===== config.mk =====
export PLATFORM = asap7
export DESIGN_NAME = word_packer
export DESIGN_NICKNAME = d
export VERILOG_FILES = /design/src/rtl/word_packer.sv
export SDC_FILE = /design/constraint.sdc
export NUM_CORES = 1
export LEC_CHECK = 0
export BUFFER_PORTS_ARGS = -buffer_cell BUFx2_ASAP7_75t_R
export CORE_MARGIN = 0.5
export CORE_UTILIZATION = 23
export CORNER = WC
export DETAILED_ROUTE_END_ITERATION = 10
export HOLD_SLACK_MARGIN = 3.0
export PLACE_DENSITY = 0.5
export SLEW_MARGIN = 10
export SYNTH_ARGS = -nofsm -noshare
export SYNTH_HDL_FRONTEND = slang
export SYNTH_SLANG_ARGS = --single-unit

===== constraint.sdc =====
# times in ps, capacitances in fF
create_clock -name i_WP_clk -period 529 [get_ports i_WP_clk]
set_input_delay 105.8 -clock i_WP_clk [delete_from_list [all_inputs] [get_ports i_WP_clk]]
set_output_delay 105.8 -clock i_WP_clk [all_outputs]
set_load 0.5 [all_outputs]

===== src/rtl/word_packer.sv =====
// Word packer: gathers classified letters into a packed word, hands it to the DTW matcher, and holds the answer until acked.
// Optional build macro WP_DEDUP_EN drops a letter equal to the previously appended one.
module word_packer #(
   parameter int LETTER_W    = 8,
   parameter int MAX_LEN     = 15,
   parameter int TIMEOUT_CYC = 65535,
   localparam int W          = LETTER_W * MAX_LEN
) (
   input  logic                i_WP_clk,
   input  logic                i_WP_rst_n,
   input  logic [LETTER_W-1:0] i_WP_letter,
   input  logic                i_WP_letter_valid,
   input  logic                i_WP_word_end,
   output logic                o_WP_ready,
   output logic                o_WP_dtw_start,
   output logic [W-1:0]        o_WP_dtw_word,
   input  logic                i_WP_dtw_finish,
   input  logic [W-1:0]        i_WP_dtw_result,
   output logic [W-1:0]        o_WP_word,
   output logic                o_WP_word_valid,
   input  logic                i_WP_word_ack,
   output logic [3:0]          o_WP_len,
   output logic                o_WP_overflow,
   output logic                o_WP_timeout,
   output logic [1:0]          o_WP_state
);

   localparam int CNT_W = (TIMEOUT_CYC > 1) ? $clog2(TIMEOUT_CYC + 1) : 1;
   localparam logic [CNT_W-1:0] WD_LAST = CNT_W'(TIMEOUT_CYC - 1);
   localparam logic [3:0] LEN_MAX = 4'(MAX_LEN);

   typedef enum logic [1:0] {
      S_COLLECT = 2'd0,
      S_START   = 2'd1,
      S_WAIT    = 2'd2,
      S_DONE    = 2'd3
   } state_t;

   state_t           state;
   logic [W-1:0]     buffer;
   logic [3:0]       len;
   logic [CNT_W-1:0] wd_cnt;
   logic             is_dup;
   logic             letter_ok;
   logic             append;
   logic             drop;

`ifdef WP_DEDUP_EN
   logic [LETTER_W-1:0] last_letter;

   always_ff @(posedge i_WP_clk or negedge i_WP_rst_n) begin
      if (!i_WP_rst_n)
         last_letter <= '0;
      else if (append)
         last_letter <= i_WP_letter;
   end

   // last_letter is only meaningful while the word already holds a letter
   always_comb begin
      is_dup = (len != 4'd0) && (i_WP_letter == last_letter);
   end
`else
   always_comb begin
      is_dup = 1'b0;
   end
`endif

   always_comb begin
      letter_ok = (state == S_COLLECT) && i_WP_letter_valid &&
                  (i_WP_letter != '0) && !is_dup;
      append    = letter_ok && (len != LEN_MAX);
      drop      = letter_ok && (len == LEN_MAX);
   end

   // Single FSM; every output is a flop updated together with the state
   always_ff @(posedge i_WP_clk or negedge i_WP_rst_n) begin
      if (!i_WP_rst_n) begin
         state           <= S_COLLECT;
         buffer          <= '0;
         len             <= 4'd0;
         wd_cnt          <= '0;
         o_WP_word       <= '0;
         o_WP_ready      <= 1'b1;
         o_WP_dtw_start  <= 1'b0;
         o_WP_word_valid <= 1'b0;
         o_WP_overflow   <= 1'b0;
         o_WP_timeout    <= 1'b0;
      end else begin
         case (state)
            S_COLLECT: begin
               for (int s = 0; s < MAX_LEN; s++) begin
                  if (append && (len == 4'(s)))
                     buffer[s*LETTER_W +: LETTER_W] <= i_WP_letter;
               end
               if (append)
                  len <= len + 4'd1;
               if (drop)
                  o_WP_overflow <= 1'b1;
               // A letter arriving with word_end counts toward the non-empty test
               if (i_WP_word_end && ((len != 4'd0) || append)) begin
                  state          <= S_START;
                  o_WP_ready     <= 1'b0;
                  o_WP_dtw_start <= 1'b1;
               end
            end
            S_START: begin
               o_WP_dtw_start <= 1'b0;
               wd_cnt         <= '0;
               state          <= S_WAIT;
            end
            S_WAIT: begin
               if (i_WP_dtw_finish) begin
                  o_WP_word       <= i_WP_dtw_result;
                  o_WP_timeout    <= 1'b0;
                  o_WP_word_valid <= 1'b1;
                  state           <= S_DONE;
               end else if (wd_cnt == WD_LAST) begin
                  o_WP_word       <= buffer;
                  o_WP_timeout    <= 1'b1;
                  o_WP_word_valid <= 1'b1;
                  state           <= S_DONE;
               end else begin
                  wd_cnt <= wd_cnt + 1'b1;
               end
            end
            S_DONE: begin
               if (i_WP_word_ack) begin
                  buffer          <= '0;
                  len             <= 4'd0;
                  o_WP_overflow   <= 1'b0;
                  o_WP_timeout    <= 1'b0;
                  o_WP_word_valid <= 1'b0;
                  o_WP_ready      <= 1'b1;
                  state           <= S_COLLECT;
               end
            end
            default: state <= S_COLLECT;
         endcase
      end
   end

   assign o_WP_dtw_word = buffer;
   assign o_WP_len      = len;
   assign o_WP_state    = state;

endmodule


# ---- Word-level counts from Yosys, hierarchy flattened
# Cells that the tools add are included.
dict set report word_totals {
  reg_bits 267
  inputBits 134
  output_inout_bits 251
  wordCells 164
}
dict set report classes {
  addsub 2
  n_eq_ne 42
  n_mux 43
  n_reduce_logical 53
}
# operator n
set ops {}
lappend ops {{120-bit two-way mux} 3}
lappend ops {{120-bit case mux with 2 select lines} 1}
lappend ops {{8-bit two-way mux} 15}
lappend ops {{3-bit AND reduction} 21}
lappend ops {{4-bit equality test (second input constant)} 8}
lappend ops {{16-bit two-way mux} 2}
lappend ops {{2-bit by 1-bit != test with 1-bit output (second input constant)} 16}
lappend ops {{16-bit case mux with 2 select lines} 1}
lappend ops {{1-bit logical AND} 20}
lappend ops {{16-bit by 1-bit adder with 16-bit output (second input constant)} 1}
lappend ops {{16-bit equality test (second input constant)} 1}
lappend ops {{4-bit by 3-bit equality test with 1-bit output (second input constant)} 4}
lappend ops {{2-bit != test (second input constant)} 5}
lappend ops {{1-bit case mux with 2 select lines} 5}
lappend ops {{2-bit nonzero test} 5}
lappend ops {{4-bit by 2-bit equality test with 1-bit output (second input constant)} 2}
lappend ops {{1-bit two-way mux} 8}
lappend ops {{2-bit two-way mux} 4}
lappend ops {{4-bit two-way mux} 2}
lappend ops {{2-bit case mux with 4 select lines} 1}
lappend ops {{4-bit case mux with 2 select lines} 1}
lappend ops {{8-bit nonzero test} 1}
lappend ops {{4-bit by 1-bit adder with 4-bit output (second input constant)} 1}
lappend ops {{2-bit equality test (second input constant)} 2}
lappend ops {{9 further kinds} 10}

# ---- Logic depth before layout (Yosys ltp)
# Gate-level depths: netlist of the first run.
dict set report depth {
  ltp_word 8
  ltp_mapped 9
  mapped_depth_nobuf 5
}

# ---- Worst setup path after synthesis of the first run
# OpenSTA, ideal clock, no wires.
dict set report synth_path {
  path_kind {reg-to-reg}
  start {register wd_cnt[4]}
  end {register o_WP_word[0]}
  setup_time_ps 37.1
  arrival_ps 453.9
  required_ps 491.9
  slack_ps 37.9
  path_stages_with_launch 8
  n_path_buf 2
  synth_period_minus_slack_ps 491.1
  path_cell_list {DFFASRHQNx1 OR4x1 OR5x1 OAI21x1 NAND2x1 BUFx12f BUFx12f AOI21x1}
}
dict set report synth_via {
  elab_chain_len 3
}
# item line
set synth_lines {}
lappend synth_lines {{from (decl)} 42} ;# logic [CNT_W-1:0] wd_cnt;
lappend synth_lines {{from (signal assigned)} 123} ;# wd_cnt <= wd_cnt + 1'b1;
lappend synth_lines {{16-bit equality test} 117} ;# end else if (wd_cnt == WD_LAST) begin
lappend synth_lines {{2-bit nonzero test (no line)} -}
lappend synth_lines {{2-bit AND reduction (no line)} -}
lappend synth_lines {{to (signal assigned)} 113} ;# o_WP_word <= i_WP_dtw_result;
lappend synth_lines {{to (signal assigned)} 118} ;# o_WP_word <= buffer;
lappend synth_lines {{to (decl)} 19} ;# output logic [W-1:0] o_WP_word,
# No other way between the ends.
# A chain may end at the register's enable or synchronous reset.

# ---- Final worst setup path of the first run
dict set report layout_path {
  start {register wd_cnt[14]}
  end {register o_WP_word[24]}
}
# The elaborated chain is that of the path after synthesis.

==> impl_metrics.py, run 1 <==
metrics = {
    "sta": {
        "hold_violations": 0,
        "max-slew-margin-rel": 0.389,
        "skew_final_ps": 11.3,
        "actual_slew_at_the_worst_max_slew_pin_ps": 195,
        "max_clock_freq_mhz": 1980,
        "rsz_0062_raised_after_global_routing": "false",
        "report.final.slew_viol_count": 0,
        "setup_violations": 0,
        "tns_ps": 0,
        "finalCritPeriodShare": 0.956,
        "final_period_minus_worst_setup_slack_ps": 506,
    },
    "clock_network": {
        "clock_latency_reported_for_the_late_side_of_the_worst_skew_pair_ps": 125,
        "cts_inserted_buffers": 18,
        "clkTransAtPathRegs_ps": 23,
        "maximum_clock_insertion_buffer_count": 3,
        "htreeDepth": 1,
        "clock_tree.root_cell": "BUFx8",
        "tritoncts": "built",
        "tritoncts_num_sinks": 267,
    },
    "synth": {
        "most_used_flip_flop_cell_after_synthesis": "DFFASRHQNx1",
        "synth_sequential_area_ratio": 0.481,
        "synth_area_leaders": "DFFASRHQNx1 48%, AOI21x1 6.8%, AND3x1 6.6%",
        "yosysWarningCount": 1,
        "synth.cells.most_frequent": "275 x INVx1, 267 x DFFASRHQNx1, 158 x AND3x1, 155 x NAND2x1, 135 x OA21x2",
        "post_synthesis_mean_instance_area_um2": 0.137,
        "ys_types": 29,
        "library_cell_with_the_highest_instance_count_after_synthesis": "INVx1",
        "synth_largest_type_area_fraction": 0.481,
        "post_synth_inst_count": 1533,
        "syn-cell-area_um2": 210,
        "synthesized_flop_and_latch_total": 267,
        "ys_async_sr_fraction": 1.00,
        "synth_largest_area_cell": "DFFASRHQNx1",
    },
    "setup_path": {
        "critical_path.startpoint_type": "flop",
        "critical_path.top_delay_family": "simple AND/OR/NAND/NOR gates",
        "crit_path_max_incr_delay_ps": 109,
        "worstPathRequired_ps": 639,
        "critical_path.slowest_cell": "DFFASRHQNx1",
        "critical_path_class": "flop to flop",
        "crit_fanout": 55,
        "worst_path_buf_inv": 1,
        "crit_path_end_kind": "flop",
        "arr_time_crit_path_ps": 616,
        "worstPathCellList": "OR4x1 > OR5x1 > OAI21x1 > BUFx10 > AND3x2 > AOI21x1",
    },
    "floorplanning": {
        "fp.coreArea_um2": 905,
        "floorplan.die.height_um": 31.2,
        "die_width_um": 31.2,
        "floorplan.io_pins": 385,
        "rows": 111,
        "initial_cell_density_of_the_core": 0.232,
        "fp.dieArea_um2": 976,
    },
    "detailed_routing": {
        "wl_m3_mm": 3.11,
        "detailed_route_wire_length_per_cell_um": 2.56,
        "vias": 16203,
        "drt_drc_violations_left": 0,
        "top_layer_used": "M5",
        "finalWirelength_mm": 6.26,
        "wl_m2_mm": 2.44,
        "detail_route.iter0.violations": 297,
        "dr_wl_m4_um": 475,
        "final_antenna_net_count": 0,
        "vias_per_cell": 6.61,
        "drt_first_pass_iters": 3,
    },
    "placed_design": {
        "place_congestion": 0.553,
        "place.detailed.hpwl_mm": 4.64,
        "port-buffer-count": 384,
        "placed_cells": 2415,
    },
    "cells_and_area": {
        "drive_gt1_frac": 0.312,
        "layout.nets": 2294,
        "diode_count": 0,
        "layoutNonFillerInstCount": 2450,
        "syn_to_final_growth_pct": 23.9,
    },
    "power": {
        "vdd_ir_drop_max_mv": 2.56,
        "power.static_leakage_uw": 2.38,
        "power_per_cell_area_mw_per_mm2": 9610,
    },
    "grt": {
        "groute.usage.overall": 0.0755,
        "vias_in_the_first_global_route": 15037,
        "grt_max_degree": 68,
        "grt-ovfl-total": 0,
        "grt_pass1_wl_mm": 9.09,
    },
    "hold_path": {
        "worst_hold_path_type": "input port to asynchronous set/reset pin",
    },
    "job": {
        "drv.max_cap_violation_count": 0,
    },
    "outcome": {
        "run_status": "complete, no violations",
    },
}
cell type report:
class,instances,area [um^2]
clock buffers,27,7.09
clock inverters,5,0.408
fillers,4352,644
inverters,275,12.0
multi-input cells,871,84.9
flip-flops and latches,267,101
well taps,278,8.11
tie cells,267,11.7
repair buffers,460,35.2
through the flow:
step                       util  hold slack [ps]  total power (uW)  worst slack, ps  cell area, um^2
final                     0.288             14.6              2500             23.4              261
after global routing      0.288             6.03              2620             6.33              261
after CTS                 0.288             17.3              2540             2.42              260
after detailed placement  0.279             84.0              2140             28.1              253
after global placement    0.279             83.8              2130             30.4              253
after floorplan               -             63.0              1760             37.9              222
placed cells by master, fill, tap and decap left out, types with 11 or more instances in the layout:
cell / synthesis / final
AND2x2: 22 / 22
AND3x1: 158 / 157
AO21x1: 115 / 115
AOI21x1: 123 / 123
BUFx16f: 0 / 16
BUFx2: 78 / 429
BUFx3: 9 / 11
BUFx6f: 13 / 15
BUFx8: 0 / 12
DFFASRHQNx1: 267 / 267
INVx1: 275 / 275
NAND2x1: 155 / 155
NOR2x1: 70 / 70
OA211x2: 14 / 14
OA21x2: 135 / 135
OAI21x1: 28 / 28
TIEHIx1: 1 / 267
sequential cells by signal, indices dropped and copies added, names as in the netlist:
signal / count
o_WP_dtw_start: 1
o_WP_overflow: 1
o_WP_word_valid: 1
wd_cnt: 16
o_WP_word: 120
o_WP_timeout: 1
o_WP_len: 4
o_WP_ready: 1
o_WP_state: 2
o_WP_dtw_word: 120
per-layer routing:
layer,track usage,vias up
M7,0,-
M6,0,0
M5,0.0174,0
M4,0.0171,261
M3,0.159,926
M2,0.174,9137
M1,-,5879
final timing paths:
path                                           startpoint                             end  slack (ps)  cells past startpoint
worst min register to register  o_WP_word[11]$_DFFE_PN0P_       o_WP_word[11]$_DFFE_PN0P_          83                      1
worst min-delay path                           i_WP_rst_n       o_WP_word[15]$_DFFE_PN0P_          15                      2
worst max-delay path               wd_cnt[14]$_DFFE_PN0P_       o_WP_word[24]$_DFFE_PN0P_          23                      6
min in group i_WP_clk                 i_WP_dtw_result[43]       o_WP_word[43]$_DFFE_PN0P_          48                      4
max in group asynchronous                      i_WP_rst_n  o_WP_dtw_word[106]$_DFFE_PN0P_         335                      3
worst max register to register     wd_cnt[14]$_DFFE_PN0P_       o_WP_word[24]$_DFFE_PN0P_          23                      6
timing repair:
item,CTS,global route
gates resized for setup,0,3
setup buffers,1,1
gates cloned,0,0
hold buffers,1,0
endpoints found under the setup margin,1,2
hold endpoints to repair,13,0
power breakdown:
group / leakage, uW / switching, uW / total, uW / internal (uW)
clock: 0.157 / 173 / 394 / 221
sequential: 0.634 / 191 / 964 / 772
combinational: 1.59 / 587 / 1150 / 558
total: 2.38 / 951 / 2500 / 1550
kinds of logic (layout without fill, tap and decap cells):
group                  Yosys count  in the layout  synth area share
AND/OR/NAND/NOR                437            437             0.184
AO/OA/AOI/OAI                  433            433             0.219
buffers and inverters          394            767             0.115
flip-flops                     267            267             0.481
other                            1            267          0.000208
XOR/XNOR                         1              1          0.000763
(Power assumes the default switching activity.)
==> run 2: changes to the inputs <==
==> constraint.sdc (replaced) <==
# times in ps, capacitances in fF
create_clock -name i_WP_clk -period 529 [get_ports i_WP_clk]
set_input_delay 52.9 -clock i_WP_clk [delete_from_list [all_inputs] [get_ports i_WP_clk]]
set_output_delay 52.9 -clock i_WP_clk [all_outputs]
set_load 0.5 [all_outputs]
==> impl_metrics.py, run 2 (synthesis results as in run 1) <==
metrics = {
    "detailed_routing": {
        "drt_first_pass_iters": 4,
        "finalWirelength_mm": 6.27,
        "detail_route.iter0.violations": 320,
        "drt_drc_violations_left": 0,
        "vias": 16091,
        "vias_per_cell": 6.59,
        "detailed_route_wire_length_per_cell_um": 2.57,
        "final_antenna_net_count": 0,
    },
    "placed_design": {
        "placed_cells": 2399,
        "place_congestion": 0.572,
        "placed_cell_area_um2": 252,
        "place.detailed.hpwl_mm": 4.57,
        "port-buffer-count": 384,
    },
    "power": {
        "power_per_cell_area_mw_per_mm2": 9570,
        "power.share.combinational": 0.456,
        "clkPwrFrac": 0.155,
        "seq_power_share": 0.388,
        "power.static_leakage_uw": 2.36,
        "p_switching_uw": 950,
        "vdd_ir_drop_max_mv": 2.64,
        "intPower_uw": 1530,
        "switching_share": 0.382,
    },
    "sta": {
        "actual_slew_at_the_worst_max_slew_pin_ps": 252,
        "final_period_minus_worst_setup_slack_ps": 507,
        "max-slew-margin-rel": 0.212,
        "report.final.slew_viol_count": 0,
        "max_clock_freq_mhz": 1970,
        "hold_violations": 0,
        "rsz_0062_raised_after_global_routing": "false",
        "skew_final_ps": 11.8,
        "finalCritPeriodShare": 0.958,
        "setup_violations": 0,
        "tns_ps": 0,
    },
    "outcome": {
        "run_status": "complete, no violations",
    },
    "setup_path": {
        "critical_path_class": "flop to flop",
        "crit_path_end_kind": "flop",
        "crit_fanout": 56,
        "worstPathRequired_ps": 618,
        "critical_path.startpoint_type": "flop",
        "worst_path_buf_inv": 1,
        "crit_path_max_incr_delay_ps": 102,
        "critical_path.top_delay_family": "simple AND/OR/NAND/NOR gates",
        "arr_time_crit_path_ps": 596,
        "critical_path.slowest_cell": "DFFASRHQNx1",
        "worstPathCellList": "OR4x1 > OR5x1 > OAI21x1 > BUFx6f > AO221x1 > AND2x2",
    },
    "cells_and_area": {
        "syn_to_final_growth_pct": 23.5,
        "layout_commonest_cell": "BUFx2",
        "diode_count": 0,
        "layoutNonFillerInstCount": 2440,
        "layout.nets": 2287,
        "final_cell_mix": "426 x BUFx2, 275 x INVx1, 267 x DFFASRHQNx1, 267 x TIEHIx1, 158 x AND3x1",
        "drive_gt1_frac": 0.309,
        "fin_area_um2": 260,
    },
    "clock_network": {
        "cts_setup_buffers": 0,
        "clkTransAtPathRegs_ps": 24,
        "cts_inserted_buffers": 18,
        "tritoncts": "built",
        "maximum_clock_insertion_buffer_count": 3,
        "clock_tree.root_cell": "BUFx8",
        "htreeDepth": 1,
        "tritoncts_num_sinks": 267,
        "clock_latency_reported_for_the_late_side_of_the_worst_skew_pair_ps": 127,
    },
    "hold_path": {
        "worst_hold_path_type": "input port to flop",
    },
    "grt": {
        "grt_pass1_wl_mm": 9.04,
        "grt-ovfl-total": 0,
        "groute.usage.overall": 0.0752,
        "grt_max_degree": 66,
        "vias_in_the_first_global_route": 15065,
    },
    "floorplanning": {
        "die_width_um": 31.2,
        "floorplan.die.height_um": 31.2,
        "floorplan.io_pins": 385,
        "fp.dieArea_um2": 976,
        "fp.coreArea_um2": 905,
        "initial_cell_density_of_the_core": 0.232,
        "rows": 111,
    },
    "job": {
        "drv.max_cap_violation_count": 0,
    },
}
-- run 2: cell types whose count changed in the layout (fill, tap and decap cells not counted), sizes merged --
cell / before / now
CKINVDC: 0 / 1
BUF: 487 / 479
INV: 280 / 277
-- run 2: layout make-up --
cell class / count / area [um^2]
Clock inverter: 3 / 0.539
Fill cell: 4295 / 645
Clock buffer: 26 / 6.78
Timing Repair Buffer: 453 / 34.6
Tap cell: 278 / 8.11
Tie cell: 267 / 11.7
Inverter: 275 / 12.0
Multi-Input combinational cell: 871 / 84.8
Sequential cell: 267 / 101
-- run 2: worst paths after layout --
path	cells after the start	slack (ps)	start	end
setup / recovery	6	22	wd_cnt[6]$_DFFE_PN0P_	o_WP_state[0]$_DFFE_PN0P_
hold / removal	5	12	i_WP_dtw_result[91]	o_WP_word[91]$_DFFE_PN0P_
max in group asynchronous	4	401	i_WP_rst_n	o_WP_ready$_DFFE_PN1P_
setup reg to reg	6	22	wd_cnt[6]$_DFFE_PN0P_	o_WP_state[0]$_DFFE_PN0P_
min in group asynchronous	4	17	i_WP_rst_n	o_WP_dtw_word[9]$_DFFE_PN0P_
hold reg to reg	1	83	o_WP_word[72]$_DFFE_PN0P_	o_WP_word[72]$_DFFE_PN0P_
-- run 2: per-layer routing --
layer  vias up  wire, um  part of all wire  GRT usage
M5           0       287             0.046     0.0207
M2        9086      2440              0.39      0.170
M3         871      3070              0.49      0.157
M1        5862         -                 -          -
M4         272       468             0.075     0.0185
M7           -         0                 0          0
M6           0         0                 0          0
-- run 2: worst register-to-register path, stage delays in order (launching register included) --
cell	delay (ps)
DFFASRHQNx1	102
OR4x1	72
OR5x1	85
OAI21x1	42
BUFx6f	74
AO221x1	67
AND2x2	30
-- run 2: power groups by stage --
| stage | sequential (uW) | combinational, uW | clock (uW) |
|---|---|---|---|
| after floorplan | 927 | 829 | 0 |
| after global placement | 974 | 1140 | 0 |
| after detailed placement | 975 | 1150 | 0 |
| after CTS | 968 | 1150 | 394 |
| after global routing | 982 | 1210 | 408 |
| final | 965 | 1130 | 386 |
-- run 2: what timing repair did --
| action | in CTS | in global routing |
|---|---|---|
| endpoints found under the setup margin | 0 | 0 |
| endpoints found under the hold margin | 65 | 1 |
| hold buffers | 11 | 1 |
-- run 2: stage by stage --
step / utilization / total power, uW / hold slack [ps] / setup slack [ps]
CTS: 0.287 / 2510 / 3.30 / 21.2
global route: 0.287 / 2600 / 3.19 / 8.88
finish: 0.287 / 2490 / 11.6 / 22.1
detailed placement: 0.278 / 2120 / 84.0 / 26.0
global placement: 0.278 / 2120 / 82.0 / 31.4
floorplan: - / 1760 / 10.1 / 37.9
==> run 3: changes to the inputs <==
- REMOVE_ABC_BUFFERS: not set -> 1
==> impl_metrics.py, run 3 (synthesis results as in run 1) <==
metrics = {
    "setup_path": {
        "length_in_cells_of_the_worst_reg_to_reg_path": 7,
        "worstPathRequired_ps": 616,
        "crit_path_max_incr_delay_ps": 112,
        "crit_fanout": 12,
        "critical_path_class": "flop to flop",
        "crit_path_end_kind": "flop",
        "worst_path_buf_inv": 2,
        "worstPathCellList": "OR4x1 > OR5x1 > OAI21x1 > NAND2x2 > BUFx6f > BUFx4f > AOI21x1",
        "arr_time_crit_path_ps": 605,
        "critical_path.top_delay_family": "simple AND/OR/NAND/NOR gates",
        "critical_path.slowest_cell": "DFFASRHQNx1",
        "critical_path.startpoint_type": "flop",
        "worstSetupPathDepth": 7,
    },
    "cells_and_area": {
        "final_cell_mix": "437 x BUFx2, 275 x INVx1, 267 x DFFASRHQNx1, 267 x TIEHIx1, 158 x AND3x1",
        "multi_input_logic_area_um2": 85.0,
        "layout_commonest_cell": "BUFx2",
        "final.fill_count": 4309,
        "drive_gt1_frac": 0.320,
        "layout.nets": 2316,
        "diode_count": 0,
        "layout.core_utilization": 0.291,
        "seqCellArea_um2": 101,
        "syn_to_final_growth_pct": 25.1,
    },
    "job": {
        "drv.max_cap_violation_count": 0,
    },
    "detailed_routing": {
        "vias": 16429,
        "drt_first_pass_iters": 4,
        "drt_drc_violations_left": 0,
        "detailed_route_wire_length_per_cell_um": 2.54,
        "finalWirelength_mm": 6.27,
        "final_antenna_net_count": 0,
        "detail_route.iter0.violations": 265,
        "vias_per_cell": 6.65,
    },
    "power": {
        "power_per_cell_area_mw_per_mm2": 9540,
        "power.static_leakage_uw": 2.42,
        "vdd_ir_drop_max_mv": 2.41,
    },
    "floorplanning": {
        "fp.dieArea_um2": 976,
        "die_width_um": 31.2,
        "floorplan.io_pins": 385,
        "initial_cell_density_of_the_core": 0.232,
        "fp.coreArea_um2": 905,
        "floorplan.die.height_um": 31.2,
        "rows": 111,
    },
    "grt": {
        "grt_busiest_layer": "M2",
        "grt.m4_usage": 0.0179,
        "grt_pass1_wl_mm": 9.08,
        "grt_max_degree": 75,
        "vias_in_the_first_global_route": 15263,
        "groute.usage.overall": 0.0750,
        "grt_use_m3": 0.150,
        "grt-ovfl-total": 0,
        "m2_usage": 0.186,
    },
    "sta": {
        "max_clock_freq_mhz": 1930,
        "final.setup.worst_slack_ps": 11.1,
        "rsz_0062_raised_after_global_routing": "false",
        "final_period_minus_worst_setup_slack_ps": 518,
        "hold_violations": 0,
        "skew_final_ps": 13.2,
        "finalCritPeriodShare": 0.979,
        "actual_slew_at_the_worst_max_slew_pin_ps": 247,
        "max-slew-margin-rel": 0.229,
        "report.final.slew_viol_count": 0,
        "setup_violations": 0,
    },
    "placed_design": {
        "post-place-ws_ps": -1.42,
        "place.detailed.hpwl_mm": 4.56,
        "port-buffer-count": 384,
        "place_congestion": 0.554,
    },
    "clock_network": {
        "tritoncts": "built",
        "clkTransAtPathRegs_ps": 24,
        "clock_latency_reported_for_the_late_side_of_the_worst_skew_pair_ps": 127,
        "htreeDepth": 1,
        "maximum_clock_insertion_buffer_count": 3,
        "tritoncts_num_sinks": 267,
        "clock_tree.root_cell": "BUFx8",
        "cts_inserted_buffers": 18,
    },
    "outcome": {
        "run_status": "complete, no violations",
    },
    "hold_path": {
        "worst_hold_path_type": "input port to flop",
        "hold_depth": 5,
    },
}
==> run 3: layer usage <==
layer	part of all wire	wire length (um)	up-vias
M7	0	0	-
M6	0	0	0
M5	0.029	179	0
M4	0.079	495	253
M3	0.48	2990	953
M2	0.42	2610	9300
M1	-	-	5923
==> run 3: final timing paths <==
kind | end | slack, ps | startpoint
min in group asynchronous | o_WP_word[48]$_DFFE_PN0P_ | 26 | i_WP_rst_n
worst min register to register | o_WP_word[80]$_DFFE_PN0P_ | 83 | o_WP_word[80]$_DFFE_PN0P_
max in group asynchronous | o_WP_word[31]$_DFFE_PN0P_ | 401 | i_WP_rst_n
worst max-delay path | o_WP_word[86]$_DFFE_PN0P_ | 11 | wd_cnt[5]$_DFFE_PN0P_
worst min-delay path | o_WP_word[48]$_DFFE_PN0P_ | 11 | i_WP_dtw_result[48]
worst max register to register | o_WP_word[86]$_DFFE_PN0P_ | 11 | wd_cnt[5]$_DFFE_PN0P_
==> run 3: final cells by class <==
class	instances	share of cell area
well taps	278	0.0308
multi-input cells	871	0.323
tie cells	267	0.0444
clock inverters	6	0.00294
flip-flops and latches	267	0.385
clock buffers	26	0.0257
inverters	275	0.0457
repair buffers	482	0.143
==> run 3: worst register-to-register path: cells and delay by family, from the launching register on <==
kind	cells	stage delay, ps
simple gates	3	190
flops	1	112
buf+inv	2	105
compound gates	2	72
==> run 3: power by group <==
group          internal, uW  switching (uW)  total (uW)
clock                   213             179         393
sequential              772             192         965
combinational           563             589        1150
total                  1550             961        2510
==> run 3: timing repair <==
item	4_1_cts	5_1_grt
pin swaps	0	3
setup buffers	0	5
endpoints found under the setup margin	72	143
hold endpoints to repair	85	1
hold buffers	12	1
gates cloned	0	3
==> run 3: through the flow <==
stage               power (uW)  instance area, um^2  setup TNS (ps)  hold slack, ps  std cells
floorplan                 1660                  210         -139191            10.1       1680
global placement          2130                  253               0            83.7       2419
detailed placement        2140                  253           -2.81            84.2       2419
CTS                       2530                  262               0            3.09       2463
global route              2630                  263               0            3.47       2472
finish                    2510                  263               0            11.3       2472
